--- src/rtl/axil_mux_wr.sv ---
// AXI-Lite write-path multiplexer.
// The block latches the arbiter's grant and steers the AW, W and B channels of
// the granted master onto the single slave port. It holds that path until the
// write response is accepted, then pulses wr_done.
module axil_mux_wr #(
   parameter int NUMBER_MASTER = 2,
   parameter int ADDR_WIDTH    = 32,
   parameter int DATA_WIDTH    = 32,
   localparam int GW = (NUMBER_MASTER > 1) ? $clog2(NUMBER_MASTER) : 1,
   localparam int SW = DATA_WIDTH / 8
) (
   input  logic                              aclk,
   input  logic                              areset,
   input  logic                              grant_valid,
   input  logic [GW-1:0]                     grant_wr,
   output logic                              busy,
   output logic                              wr_done,
   input  logic [NUMBER_MASTER*ADDR_WIDTH-1:0] s_axil_awaddr,
   input  logic [NUMBER_MASTER*3-1:0]        s_axil_awprot,
   input  logic [NUMBER_MASTER-1:0]          s_axil_awvalid,
   output logic [NUMBER_MASTER-1:0]          s_axil_awready,
   input  logic [NUMBER_MASTER*DATA_WIDTH-1:0] s_axil_wdata,
   input  logic [NUMBER_MASTER*SW-1:0]       s_axil_wstrb,
   input  logic [NUMBER_MASTER-1:0]          s_axil_wvalid,
   output logic [NUMBER_MASTER-1:0]          s_axil_wready,
   output logic [1:0]                        s_axil_bresp,
   output logic [NUMBER_MASTER-1:0]          s_axil_bvalid,
   input  logic [NUMBER_MASTER-1:0]          s_axil_bready,
   output logic [ADDR_WIDTH-1:0]             m_axil_awaddr,
   output logic [2:0]                        m_axil_awprot,
   output logic                              m_axil_awvalid,
   input  logic                              m_axil_awready,
   output logic [DATA_WIDTH-1:0]             m_axil_wdata,
   output logic [SW-1:0]                     m_axil_wstrb,
   output logic                              m_axil_wvalid,
   input  logic                              m_axil_wready,
   input  logic [1:0]                        m_axil_bresp,
   input  logic                              m_axil_bvalid,
   output logic                              m_axil_bready
);

   typedef enum logic [1:0] {
      IDLE = 2'd0,
      XFER = 2'd1,
      RESP = 2'd2
   } state_t;

   state_t          state_reg, state_next;
   logic [GW-1:0]   sel_reg, sel_next;
   logic            aw_done_reg, aw_done_next;
   logic            w_done_reg, w_done_next;
   logic            wr_done_reg, wr_done_next;
   logic            busy_reg, busy_next;

   logic [ADDR_WIDTH-1:0] awaddr_sel;
   logic [2:0]            awprot_sel;
   logic                  awvalid_sel;
   logic [DATA_WIDTH-1:0] wdata_sel;
   logic [SW-1:0]         wstrb_sel;
   logic                  wvalid_sel;
   logic                  bready_sel;

   logic [31:0] grant_ext;
   logic        grant_ok;
   logic        in_xfer, in_resp;
   logic        aw_hs, w_hs, b_hs;

   // Grants naming a master that does not exist (possible when NUMBER_MASTER
   // is not a power of two) must be dropped.
   assign grant_ext = 32'(grant_wr);
   assign grant_ok  = (grant_ext < 32'(NUMBER_MASTER));

   assign in_xfer = (state_reg == XFER);
   assign in_resp = (state_reg == RESP);

   // Pick out the granted master's request signals; zero when no master matches.
   always_comb begin
      awaddr_sel  = '0;
      awprot_sel  = '0;
      awvalid_sel = 1'b0;
      wdata_sel   = '0;
      wstrb_sel   = '0;
      wvalid_sel  = 1'b0;
      bready_sel  = 1'b0;
      for (int i = 0; i < NUMBER_MASTER; i++) begin
         if (sel_reg == GW'(i)) begin
            awaddr_sel  = s_axil_awaddr[i*ADDR_WIDTH +: ADDR_WIDTH];
            awprot_sel  = s_axil_awprot[i*3 +: 3];
            awvalid_sel = s_axil_awvalid[i];
            wdata_sel   = s_axil_wdata[i*DATA_WIDTH +: DATA_WIDTH];
            wstrb_sel   = s_axil_wstrb[i*SW +: SW];
            wvalid_sel  = s_axil_wvalid[i];
            bready_sel  = s_axil_bready[i];
         end
      end
   end

   // Slave-side request channels. These are live only in XFER, and each is
   // muted once its handshake has completed.
   assign m_axil_awvalid = in_xfer & awvalid_sel & ~aw_done_reg;
   assign m_axil_wvalid  = in_xfer & wvalid_sel & ~w_done_reg;
   assign m_axil_awaddr  = in_xfer ? awaddr_sel : '0;
   assign m_axil_awprot  = in_xfer ? awprot_sel : '0;
   assign m_axil_wdata   = in_xfer ? wdata_sel : '0;
   assign m_axil_wstrb   = in_xfer ? wstrb_sel : '0;
   assign m_axil_bready  = in_resp & bready_sel;
   assign s_axil_bresp   = in_resp ? m_axil_bresp : 2'b00;

   // Only the selected master ever sees ready or response valid.
   generate
      for (genvar gi = 0; gi < NUMBER_MASTER; gi++) begin : g_master
         localparam logic [GW-1:0] IDX = GW'(gi);
         logic hit;
         assign hit               = (sel_reg == IDX);
         assign s_axil_awready[gi] = in_xfer & hit & m_axil_awready & ~aw_done_reg;
         assign s_axil_wready[gi]  = in_xfer & hit & m_axil_wready & ~w_done_reg;
         assign s_axil_bvalid[gi]  = in_resp & hit & m_axil_bvalid;
      end
   endgenerate

   assign aw_hs = m_axil_awvalid & m_axil_awready;
   assign w_hs  = m_axil_wvalid & m_axil_wready;
   assign b_hs  = m_axil_bready & m_axil_bvalid;

   // Next-state logic: grant capture, per-channel completion tracking, response hold.
   always_comb begin
      state_next   = state_reg;
      sel_next     = sel_reg;
      aw_done_next = aw_done_reg;
      w_done_next  = w_done_reg;
      wr_done_next = 1'b0;
      unique case (state_reg)
         IDLE: begin
            if (grant_valid && grant_ok) begin
               sel_next     = grant_wr;
               aw_done_next = 1'b0;
               w_done_next  = 1'b0;
               state_next   = XFER;
            end
         end
         XFER: begin
            aw_done_next = aw_done_reg | aw_hs;
            w_done_next  = w_done_reg | w_hs;
            if (aw_done_next && w_done_next) begin
               state_next = RESP;
            end
         end
         RESP: begin
            if (b_hs) begin
               state_next   = IDLE;
               wr_done_next = 1'b1;
            end
         end
         default: state_next = IDLE;
      endcase
      busy_next = (state_next != IDLE);
   end

   // State and flag registers; reset aborts any transaction in flight.
   always_ff @(posedge aclk or posedge areset) begin
      if (areset) begin
         state_reg   <= IDLE;
         sel_reg     <= '0;
         aw_done_reg <= 1'b0;
         w_done_reg  <= 1'b0;
         wr_done_reg <= 1'b0;
         busy_reg    <= 1'b0;
      end else begin
         state_reg   <= state_next;
         sel_reg     <= sel_next;
         aw_done_reg <= aw_done_next;
         w_done_reg  <= w_done_next;
         wr_done_reg <= wr_done_next;
         busy_reg    <= busy_next;
      end
   end

   assign busy    = busy_reg;
   assign wr_done = wr_done_reg;

endmodule
--- config.mk ---
export PLATFORM = ihp-sg13g2
export DESIGN_NAME = axil_mux_wr
export DESIGN_NICKNAME = d
export VERILOG_FILES = /design/src/rtl/axil_mux_wr.sv
export SDC_FILE = /design/constraint.sdc
export NUM_CORES = 1
export LEC_CHECK = 0
export ABC_AREA = 1
export BUFFER_PORTS_ARGS = -buffer_cell sg13g2_buf_2
export CAP_MARGIN = 20
export CORE_ASPECT_RATIO = 1.4
export CORE_UTILIZATION = 31
export CTS_CLUSTER_DIAMETER = 40
export DETAILED_ROUTE_END_ITERATION = 16
export GPL_TIMING_DRIVEN = 0
export PLACE_DENSITY = 0.77
export SYNTH_ARGS = -nofsm -noshare
export SYNTH_HDL_FRONTEND = slang
export SYNTH_SLANG_ARGS = --single-unit
--- constraint.sdc ---
create_clock -name aclk -period 0.89 [get_ports aclk]
set_input_delay 0.0445 -clock aclk [delete_from_list [all_inputs] [get_ports aclk]]
set_output_delay 0.0445 -clock aclk [all_outputs]
set_load 0.01 [all_outputs]
==> flow_summary.ini, run 1 <==
[detailed_routing]
wl_metal2_mm = 8.09
drc = 0
wl_metal3_mm = 5.50
ant_nets = 0
wl_per_cell_um = 24.4
viasPerCell = 4.78
dr.pass1.iters = 4
vias = 2728
dr_wl_metal4_um = 362
finalWirelength_mm = 13.9
drt-initial-drc-count = 136

[layout]
n_fill_cell = 431
insertedDiodeCount = 0
largest_register_ffs = 2
multi_input_area_um2 = 1730
area_delta_synth_final_pct = 130
drive_above_1_share = 0.602
final_area_um2 = 6300
regArea_um2 = 347
layout.nets = 729

[placed_design]
gp_congestion = 0.582
placed_area_um2 = 5040
dp_hpwl_mm = 11.5
portBuffers = 240

[sta]
rsz0062_at_grt = yes
fin_skew_ps = 2.70
period_share = 1.31
fin_crit_ps = 1170
drv_fanout = 0
setup_violations = 86
layout_setup_ws_ps = -277
fmax_mhz = 857
hold_violations = 0
max-slew-margin-rel = 0.924
worst-slew-pin-transition_ps = 190
drv_slew = 0

[yosys]
syn_nets = 454
synth-seq-area-share = 0.125
yosysWarnings = 1
syn_inst = 297
synth.avg_cell_area_um2 = 9.24
yosys_register_bits = 7
synth_cell_types = 14
syn_area_um2 = 2740

[global_route]
grt_pass1_wl_mm = 18.8
use_metal4 = 0.00273
metal2_usage = 0.269
antenna_found_initial = 0
grt_pass1_vias = 2643
grt.busiest_layer = Metal2
use_metal3 = 0.142
globalRouteTotalUtil = 0.100
grt_max_degree = 9
overflow = 0

[critical_path]
max_stage_delay_ps = 200
critPathRequiredTime_ps = 850
cp_top_family = buffers and inverters
worst_path_max_delay_cell = dfrbpq_2
crit_start = state_reg[0]
cp-start-kind = register
path_cells = inv_4 -> nor2_2 -> inv_2 -> nor2_2 -> buf_8 -> buf_16 -> buf_16 -> buf_16 -> nand2_2 -> o21ai_1 -> buf_2
reg2reg_depth = 10
crit_top_cell = buf_16
timing.rr.end = busy
critical_path_cell_count = 11
r2r_start = state_reg[0]
reg2reg_slack_ps = -160
cp.arrival_ps = 1120
path_buf_inv = 7
cp-endpoint = m_axil_wdata[3]
cp-end-kind = primary output
critPathMaxFanout = 8
criticalPathCategory = register to primary output

[power]
p_comb_frac = 0.888
power.leakage_nw = 226
finalPower_w = 0.00789
swShare = 0.385
max-vdd-ir-drop_uv = 10400
p_sw_w = 0.00304
p_per_area_nw_per_um2 = 1250
seqPwrFrac = 0.086
p_int_w = 0.00485
p_clk_frac = 0.026

[job]
drv_cap = 0

[hold_path]
hold_class = primary input to register

[clock_network]
clock_path_buffers = 2
clk_pin_slew_ps = 40
numCtsBuffers = 3
root_buffer = buf_4
h-tree-depth = 1
cts.sinks = 7
tritoncts = done
insertion_delay_ps = 160

[floorplanning]
fp.dieW_um = 115
rows = 29
core-area_um2 = 8680
die-area_um2 = 16800
nWellTaps = 0
io_pins = 241
die_h_um = 146
start_util = 0.316

[status]
violations = setup timing
status = finished, violations left
==> cell usage after synthesis, drive strengths merged <==
library cell  number  area [um2]
nor2               8        72.6
inv               90         501
buf               15         354
nand2             85         624
nand3              7        63.5
nor2b              3        27.2
nor3               6        68.9
a21oi              4        36.3
dfrbpq             7         343
o21ai             72         653
==> cell families (layout without fill, tap and decap cells) <==
logic type	count (synthesis)	count (layout)	synth area share
AO/OA/AOI/OAI	76	76	0.251
buffers and inverters	105	379	0.312
flip-flops	7	7	0.125
AND/OR/NAND/NOR	109	109	0.312
==> repair_timing <==
item,4_1_cts,5_1_grt
cloned,0,0
pin swaps,13,15
resized for setup,102,38
setup endpoints to repair,86,85
setup buffers,8,6
hold buffers,0,0
==> tightest hold or removal path: stages <==
cell and delay (ps):
buf_2 60, nand2_1 50, inv_1 30
==> cell usage in the layout (no fill, tap or decap) <==
cell      count
nor2_2        5
nor3_2        5
inv_2         2
a21oi_1       4
buf_16       26
nand2_1      40
nor2b_1       3
buf_8        10
buf_1         7
dfrbpq_1      5
nor3_1        1
o21ai_1      72
inv_4         4
buf_2       242
nand2_2      45
nand3_1       7
dfrbpq_2      2
inv_1        85
buf_4         3
nor2_1        3
==> metrics by stage <==
stage	hold slack, ps	std cells	TNS [ps]	setup slack, ps	utilization
CTS	52.8	565	-18000	-257	0.688
global route	57.1	571	-23320	-331	0.726
detailed placement	223	553	-42660	-640	0.580
global placement	217	537	-9840	-173	0.567
finish	54.8	571	-17530	-277	0.726
floorplan	139	297	0	21.9	-
==> area by class of cell <==
type                            count  area share
Timing Repair Buffer              270       0.487
Multi-Input combinational cell    185       0.274
Buffer                             15      0.0942
Inverter                           90      0.0818
Sequential cell                     7      0.0550
Clock buffer                        3     0.00691
Clock inverter                      1    0.000864
==> metal layers <==
metal,vias to the layer above,part of all wire
Metal5,-,0
Metal4,0,0.026
Metal3,68,0.39
Metal2,1222,0.58
Metal1,1438,-
==> power by group through the flow <==
stage                     sequential, W  clock [W]  combinational [W]
after floorplan                0.000642          0            0.00245
after global placement         0.000664          0            0.00425
after detailed placement       0.000665          0            0.00447
after CTS                      0.000673   0.000205            0.00639
after global routing           0.000691   0.000217            0.00739
final                          0.000678   0.000204            0.00700
==> worst min-delay path by stage <==
stage                   from               to  slack, ps  cells after the start
4_1_cts        m_axil_bvalid          wr_done         50                      3
3_5_place_dp        grant_wr  g_master[1].hit        220                      3
3_3_place_gp   m_axil_bvalid          wr_done        220                      3
5_1_grt             grant_wr  g_master[1].hit         60                      3
6_report       m_axil_bvalid          wr_done         50                      3
2_1_floorplan  m_axil_bvalid          wr_done        140                      2
Power figures use the tool's default switching activity.
==> run 2: changes to the inputs <==
Settings changed: BUFFER_PORTS_ARGS -buffer_cell sg13g2_buf_2 to unset, CORE_UTILIZATION 31 to 45, DONT_BUFFER_PORTS set to 1, PLACE_DENSITY 0.77 to 0.59.
==> run 2 against run 1 <==
Against the previous run: routed wire length decreased by 23%; sequential power increased by 0.9%; sequential share of layout area increased by 3.1 points; the run still ends with setup timing unresolved; clock skew about the same; first-iteration DRC count decreased by 3.7%; maximum frequency increased by 2.9%; combinational power decreased by 23%.
==> flow_summary.ini, run 2 (synthesis gave the netlist of run 1 again) <==
[status]
status = finished, violations left
violations = setup timing

[critical_path]
cp-end-kind = primary output
reg2reg_slack_ps = -200
reg2reg_depth = 12
critPathRequiredTime_ps = 850
crit_start = state_reg[0]
cp-endpoint = m_axil_wdata[24]
r2r_start = state_reg[0]
timing.rr.end = busy
cp-start-kind = register
cp.arrival_ps = 1090
critPathMaxFanout = 8
criticalPathCategory = register to primary output

[detailed_routing]
dr.pass1.iters = 4
wl_per_cell_um = 31.7
ant_nets = 0
vias = 1950
dr_wl_metal4_um = 200
drt-initial-drc-count = 131
drc = 0
viasPerCell = 5.74
finalWirelength_mm = 10.8
wl_metal2_mm = 6.19
wl_metal3_mm = 4.38

[sta]
fin_skew_ps = 2.54
drv_fanout = 0
hold_violations = 0
max-slew-margin-rel = 0.910
hold_ws_ps = 73.1
drv_slew = 0
fin_crit_ps = 1130
period_share = 1.27
layout_setup_ws_ps = -244
fmax_mhz = 882
worst-slew-pin-transition_ps = 226
rsz0062_at_grt = yes
setup_violations = 83

[layout]
layout.nets = 498
area_delta_synth_final_pct = 46.3
insertedDiodeCount = 0
drive_above_1_share = 0.256
final_common_cell = inv_1
final_util = 0.678
layout_common_cells = 84 x inv_1, 72 x o21ai_1, 63 x nand2_1
n_fill_cell = 310
final_area_um2 = 4010
largest_register_ffs = 2
finalNonFillerCells = 340

[global_route]
grt.busiest_layer = Metal2
use_metal4 = 0
grt_pass1_wl_mm = 14.6
metal2_usage = 0.293
globalRouteTotalUtil = 0.105
grt_pass1_vias = 1763
grt_max_degree = 9
antenna_found_initial = 0
use_metal3 = 0.152
overflow = 0

[hold_path]
hold_class = primary input to register

[placed_design]
gp_congestion = 0.623
dp_cells = 313
portBuffers = 0
placed_area_um2 = 2860
dp_hpwl_mm = 8.95

[job]
drv_cap = 0

[floorplanning]
fp.dieW_um = 101
die_h_um = 127
start_util = 0.463
die-area_um2 = 12900
nWellTaps = 0
core-area_um2 = 5920
rows = 24
io_pins = 241

[power]
p_sw_w = 0.00259
p_per_area_nw_per_um2 = 1560
finalPower_w = 0.00624
max-vdd-ir-drop_uv = 20900
p_comb_frac = 0.858
p_int_w = 0.00365
p_clk_frac = 0.032
swShare = 0.415
seqPwrFrac = 0.110
power.leakage_nw = 164

[clock_network]
clk_pin_slew_ps = 30
cts.sinks = 7
root_buffer = buf_4
tritoncts = done
clock_path_buffers = 2
numCtsBuffers = 3
h-tree-depth = 1
insertion_delay_ps = 160
run 2: cell types whose count changed in the layout (fill, tap and decap cells not counted), sizes merged:
cell / delta
dlygate4sd3: +2
buf: -233
run 2: worst max-delay path, stage by stage, from the launching register on:
cell and delay (ps):
dfrbpq_2 200, inv_4 30, nor2_2 80, inv_2 60, nor2_2 80, inv_4 50
buf_16 90, buf_16 70, buf_16 70, o21ai_1 200
run 2: per-stage QoR:
| stage | setup WS [ps] | TNS (ps) |
|---|---|---|
| 6_report | -244 | -15870 |
| 5_1_grt | -300 | -20750 |
| 4_1_cts | -224 | -13930 |
| 3_5_place_dp | -607 | -40600 |
| 3_3_place_gp | -155 | -8180 |
| 2_1_floorplan | 21.9 | 0 |
run 2: worst min-delay path by stage:
stage	from	endpoint	slack, ps	cells past startpoint
global placement	m_axil_bvalid	wr_done	150	2
finish	m_axil_wready	w_done_reg	70	4
floorplan	m_axil_bvalid	wr_done	140	2
global route	m_axil_wready	w_done_reg	80	4
detailed placement	m_axil_bvalid	wr_done	150	2
CTS	grant_valid	aw_done_reg	90	3
run 2: timing repair:
action	CTS	global route
hold buffers	2	0
pin swaps	12	23
gates resized for setup	94	22
setup endpoints to repair	82	88
setup buffers	14	10
endpoints found under the hold margin	2	0
run 2: area by class of cell:
type                    count  area [um2]  area share
multi-input cells         185        1670       0.416
repair buffers             39         907       0.226
inverters                  90         513       0.128
clock buffers               3        43.5      0.0108
plain buffers              15         528       0.132
clock inverters             1        5.44     0.00136
flip-flops and latches      7         347      0.0863
run 2: metal layers:
layer / up-vias / part of all wire
Metal5: - / 0
Metal4: 0 / 0.019
Metal3: 54 / 0.41
Metal2: 918 / 0.57
Metal1: 978 / -
run 2: power by group through the flow:
stage / combinational (W) / clock, W / sequential [W]
4_1_cts: 0.00496 / 0.000201 / 0.000683
3_5_place_dp: 0.00317 / 0 / 0.000676
6_report: 0.00536 / 0.000199 / 0.000684
5_1_grt: 0.00569 / 0.000217 / 0.000696
2_1_floorplan: 0.00245 / 0 / 0.000642
3_3_place_gp: 0.00300 / 0 / 0.000673
==> run 3: changes to the inputs <==
Settings changed: CORE_UTILIZATION 45 to 40, MAX_ROUTING_LAYER set to Metal4, PLACE_DENSITY 0.59 to 0.54.
==> run 3 against run 2 <==
Against the previous run: worst hold slack better by 6.3 ps; core utilization is 5.9 points lower; critical path depth stayed put; via count is 2.1% higher; the flow still finishes with violations (setup timing); die area is 8.5% higher; largest cell class unchanged; critical endpoint is now m_axil_wdata[27]; flip-flop and latch count stayed put; global-route usage is 3.1 points higher.
==> flow_summary.ini, run 3 (synthesis gave the netlist of run 1 again) <==
[status]
violations = setup timing
status = finished, violations left

[detailed_routing]
viasPerCell = 5.96
drt-initial-drc-count = 179
dr.pass1.iters = 4
wl_per_cell_um = 34.0
vias = 1991
finalWirelength_mm = 11.4
drc = 0
ant_nets = 0

[placed_design]
gp_congestion = 0.677
dp_hpwl_mm = 9.31
portBuffers = 0
pre_cts_slack_ps = -572

[critical_path]
cp-end-kind = primary output
reg2reg_depth = 11
reg2reg_slack_ps = -170
worst_path_max_delay_cell = dfrbpq_2
r2r_start = state_reg[0]
path_buf_inv = 6
cp-endpoint = m_axil_wdata[27]
max_stage_delay_ps = 200
cp_top_family = buffers and inverters
critical_path_cell_count = 9
crit_start = state_reg[0]
critPathRequiredTime_ps = 850
cp.arrival_ps = 1060
path_cells = inv_4 -> nor2_2 -> inv_2 -> nor2_2 -> inv_4 -> buf_16 -> buf_8 -> buf_8 -> o21ai_1
timing.rr.end = busy
criticalPathCategory = register to primary output
cp-start-kind = register
critPathMaxFanout = 8

[floorplanning]
die-area_um2 = 14000
rows = 25
fp.dieW_um = 105
core-area_um2 = 6580
start_util = 0.417
die_h_um = 133
nWellTaps = 0
io_pins = 241

[global_route]
overflow = 0
globalRouteTotalUtil = 0.137
grt_pass1_wl_mm = 14.7
grt_pass1_vias = 1803
antenna_found_initial = 0
grt_max_degree = 9

[hold_path]
holdPathStages = 4
min-delay-start = m_axil_wready
hold_class = primary input to register

[clock_network]
insertion_delay_ps = 160
clock_path_buffers = 2
clk_pin_slew_ps = 30
cts.sinks = 7
tritoncts = done
root_buffer = buf_4
numCtsBuffers = 3
h-tree-depth = 1

[sta]
drv_fanout = 0
hold_violations = 0
period_share = 1.24
fmax_mhz = 903
drv_slew = 0
rsz0062_at_grt = yes
setup_violations = 82
fin_skew_ps = 0.489
layout_setup_ws_ps = -218
max-slew-margin-rel = 0.910
worst-slew-pin-transition_ps = 225
fin_crit_ps = 1110

[layout]
insertedDiodeCount = 0
layout.nets = 492
n_fill_cell = 379
area_delta_synth_final_pct = 48.3
largest_register_ffs = 2
final_util = 0.619
layout_common_cells = 85 x inv_1, 72 x o21ai_1, 47 x nand2_1
final_common_cell = inv_1
drive_above_1_share = 0.296

[power]
finalPower_w = 0.00635
p_per_area_nw_per_um2 = 1560
power.leakage_nw = 199
max-vdd-ir-drop_uv = 15900

[job]
drv_cap = 0
-- run 3: repair_timing --
action | CTS | global route
pin swaps | 16 | 21
resized for setup | 92 | 41
setup buffers | 10 | 9
hold buffers | 2 | 0
setup endpoints to repair | 84 | 85
endpoints found under the hold margin | 2 | 0
-- run 3: power by group --
group	switching [W]	total (W)	internal, W
logic	0.00247	0.00548	0.00300
clock network	0.0000710	0.000197	0.000126
registers	0.0000890	0.000675	0.000586
total	0.00264	0.00635	0.00372
-- run 3: worst min-delay path: cells and delay by family --
kind	cells	cell delay (ps)
buffers and inverters	1	50
and+or+nand+nor	3	110
-- run 3: layout make-up --
class                   count  area (um2)  share of cell area
flip-flops and latches      7         347              0.0852
inverters                  90         519               0.128
repair buffers             34         960               0.236
plain buffers              14         483               0.119
multi-input cells         185        1710               0.421
clock inverters             1        5.44             0.00134
clock buffers               3        43.5              0.0107
-- run 3: worst min path at each step --
| stage | end |
|---|---|
| detailed placement | wr_done |
| global placement | wr_done |
| floorplan | wr_done |
| global route | w_done_reg |
| CTS | g_master[1].hit |
| finish | w_done_reg |
-- run 3: metrics by stage --
step           std cells  setup TNS [ps]  cell area, um2  hold WS [ps]
2_1_floorplan        297               0            2740           139
3_3_place_gp         297           -8240            2740           156
3_5_place_dp         313          -38410            2860           163
4_1_cts              327          -15150            3780          96.4
5_1_grt              334          -19220            4070          82.2
6_report             334          -13560            4070          79.4
-- run 3: routing by layer --
metal / routed length [um] / global-route usage
Metal5: 0 / -
Metal2: 6080 / 0.270
Metal3: 4640 / 0.139
Metal4: 628 / 0
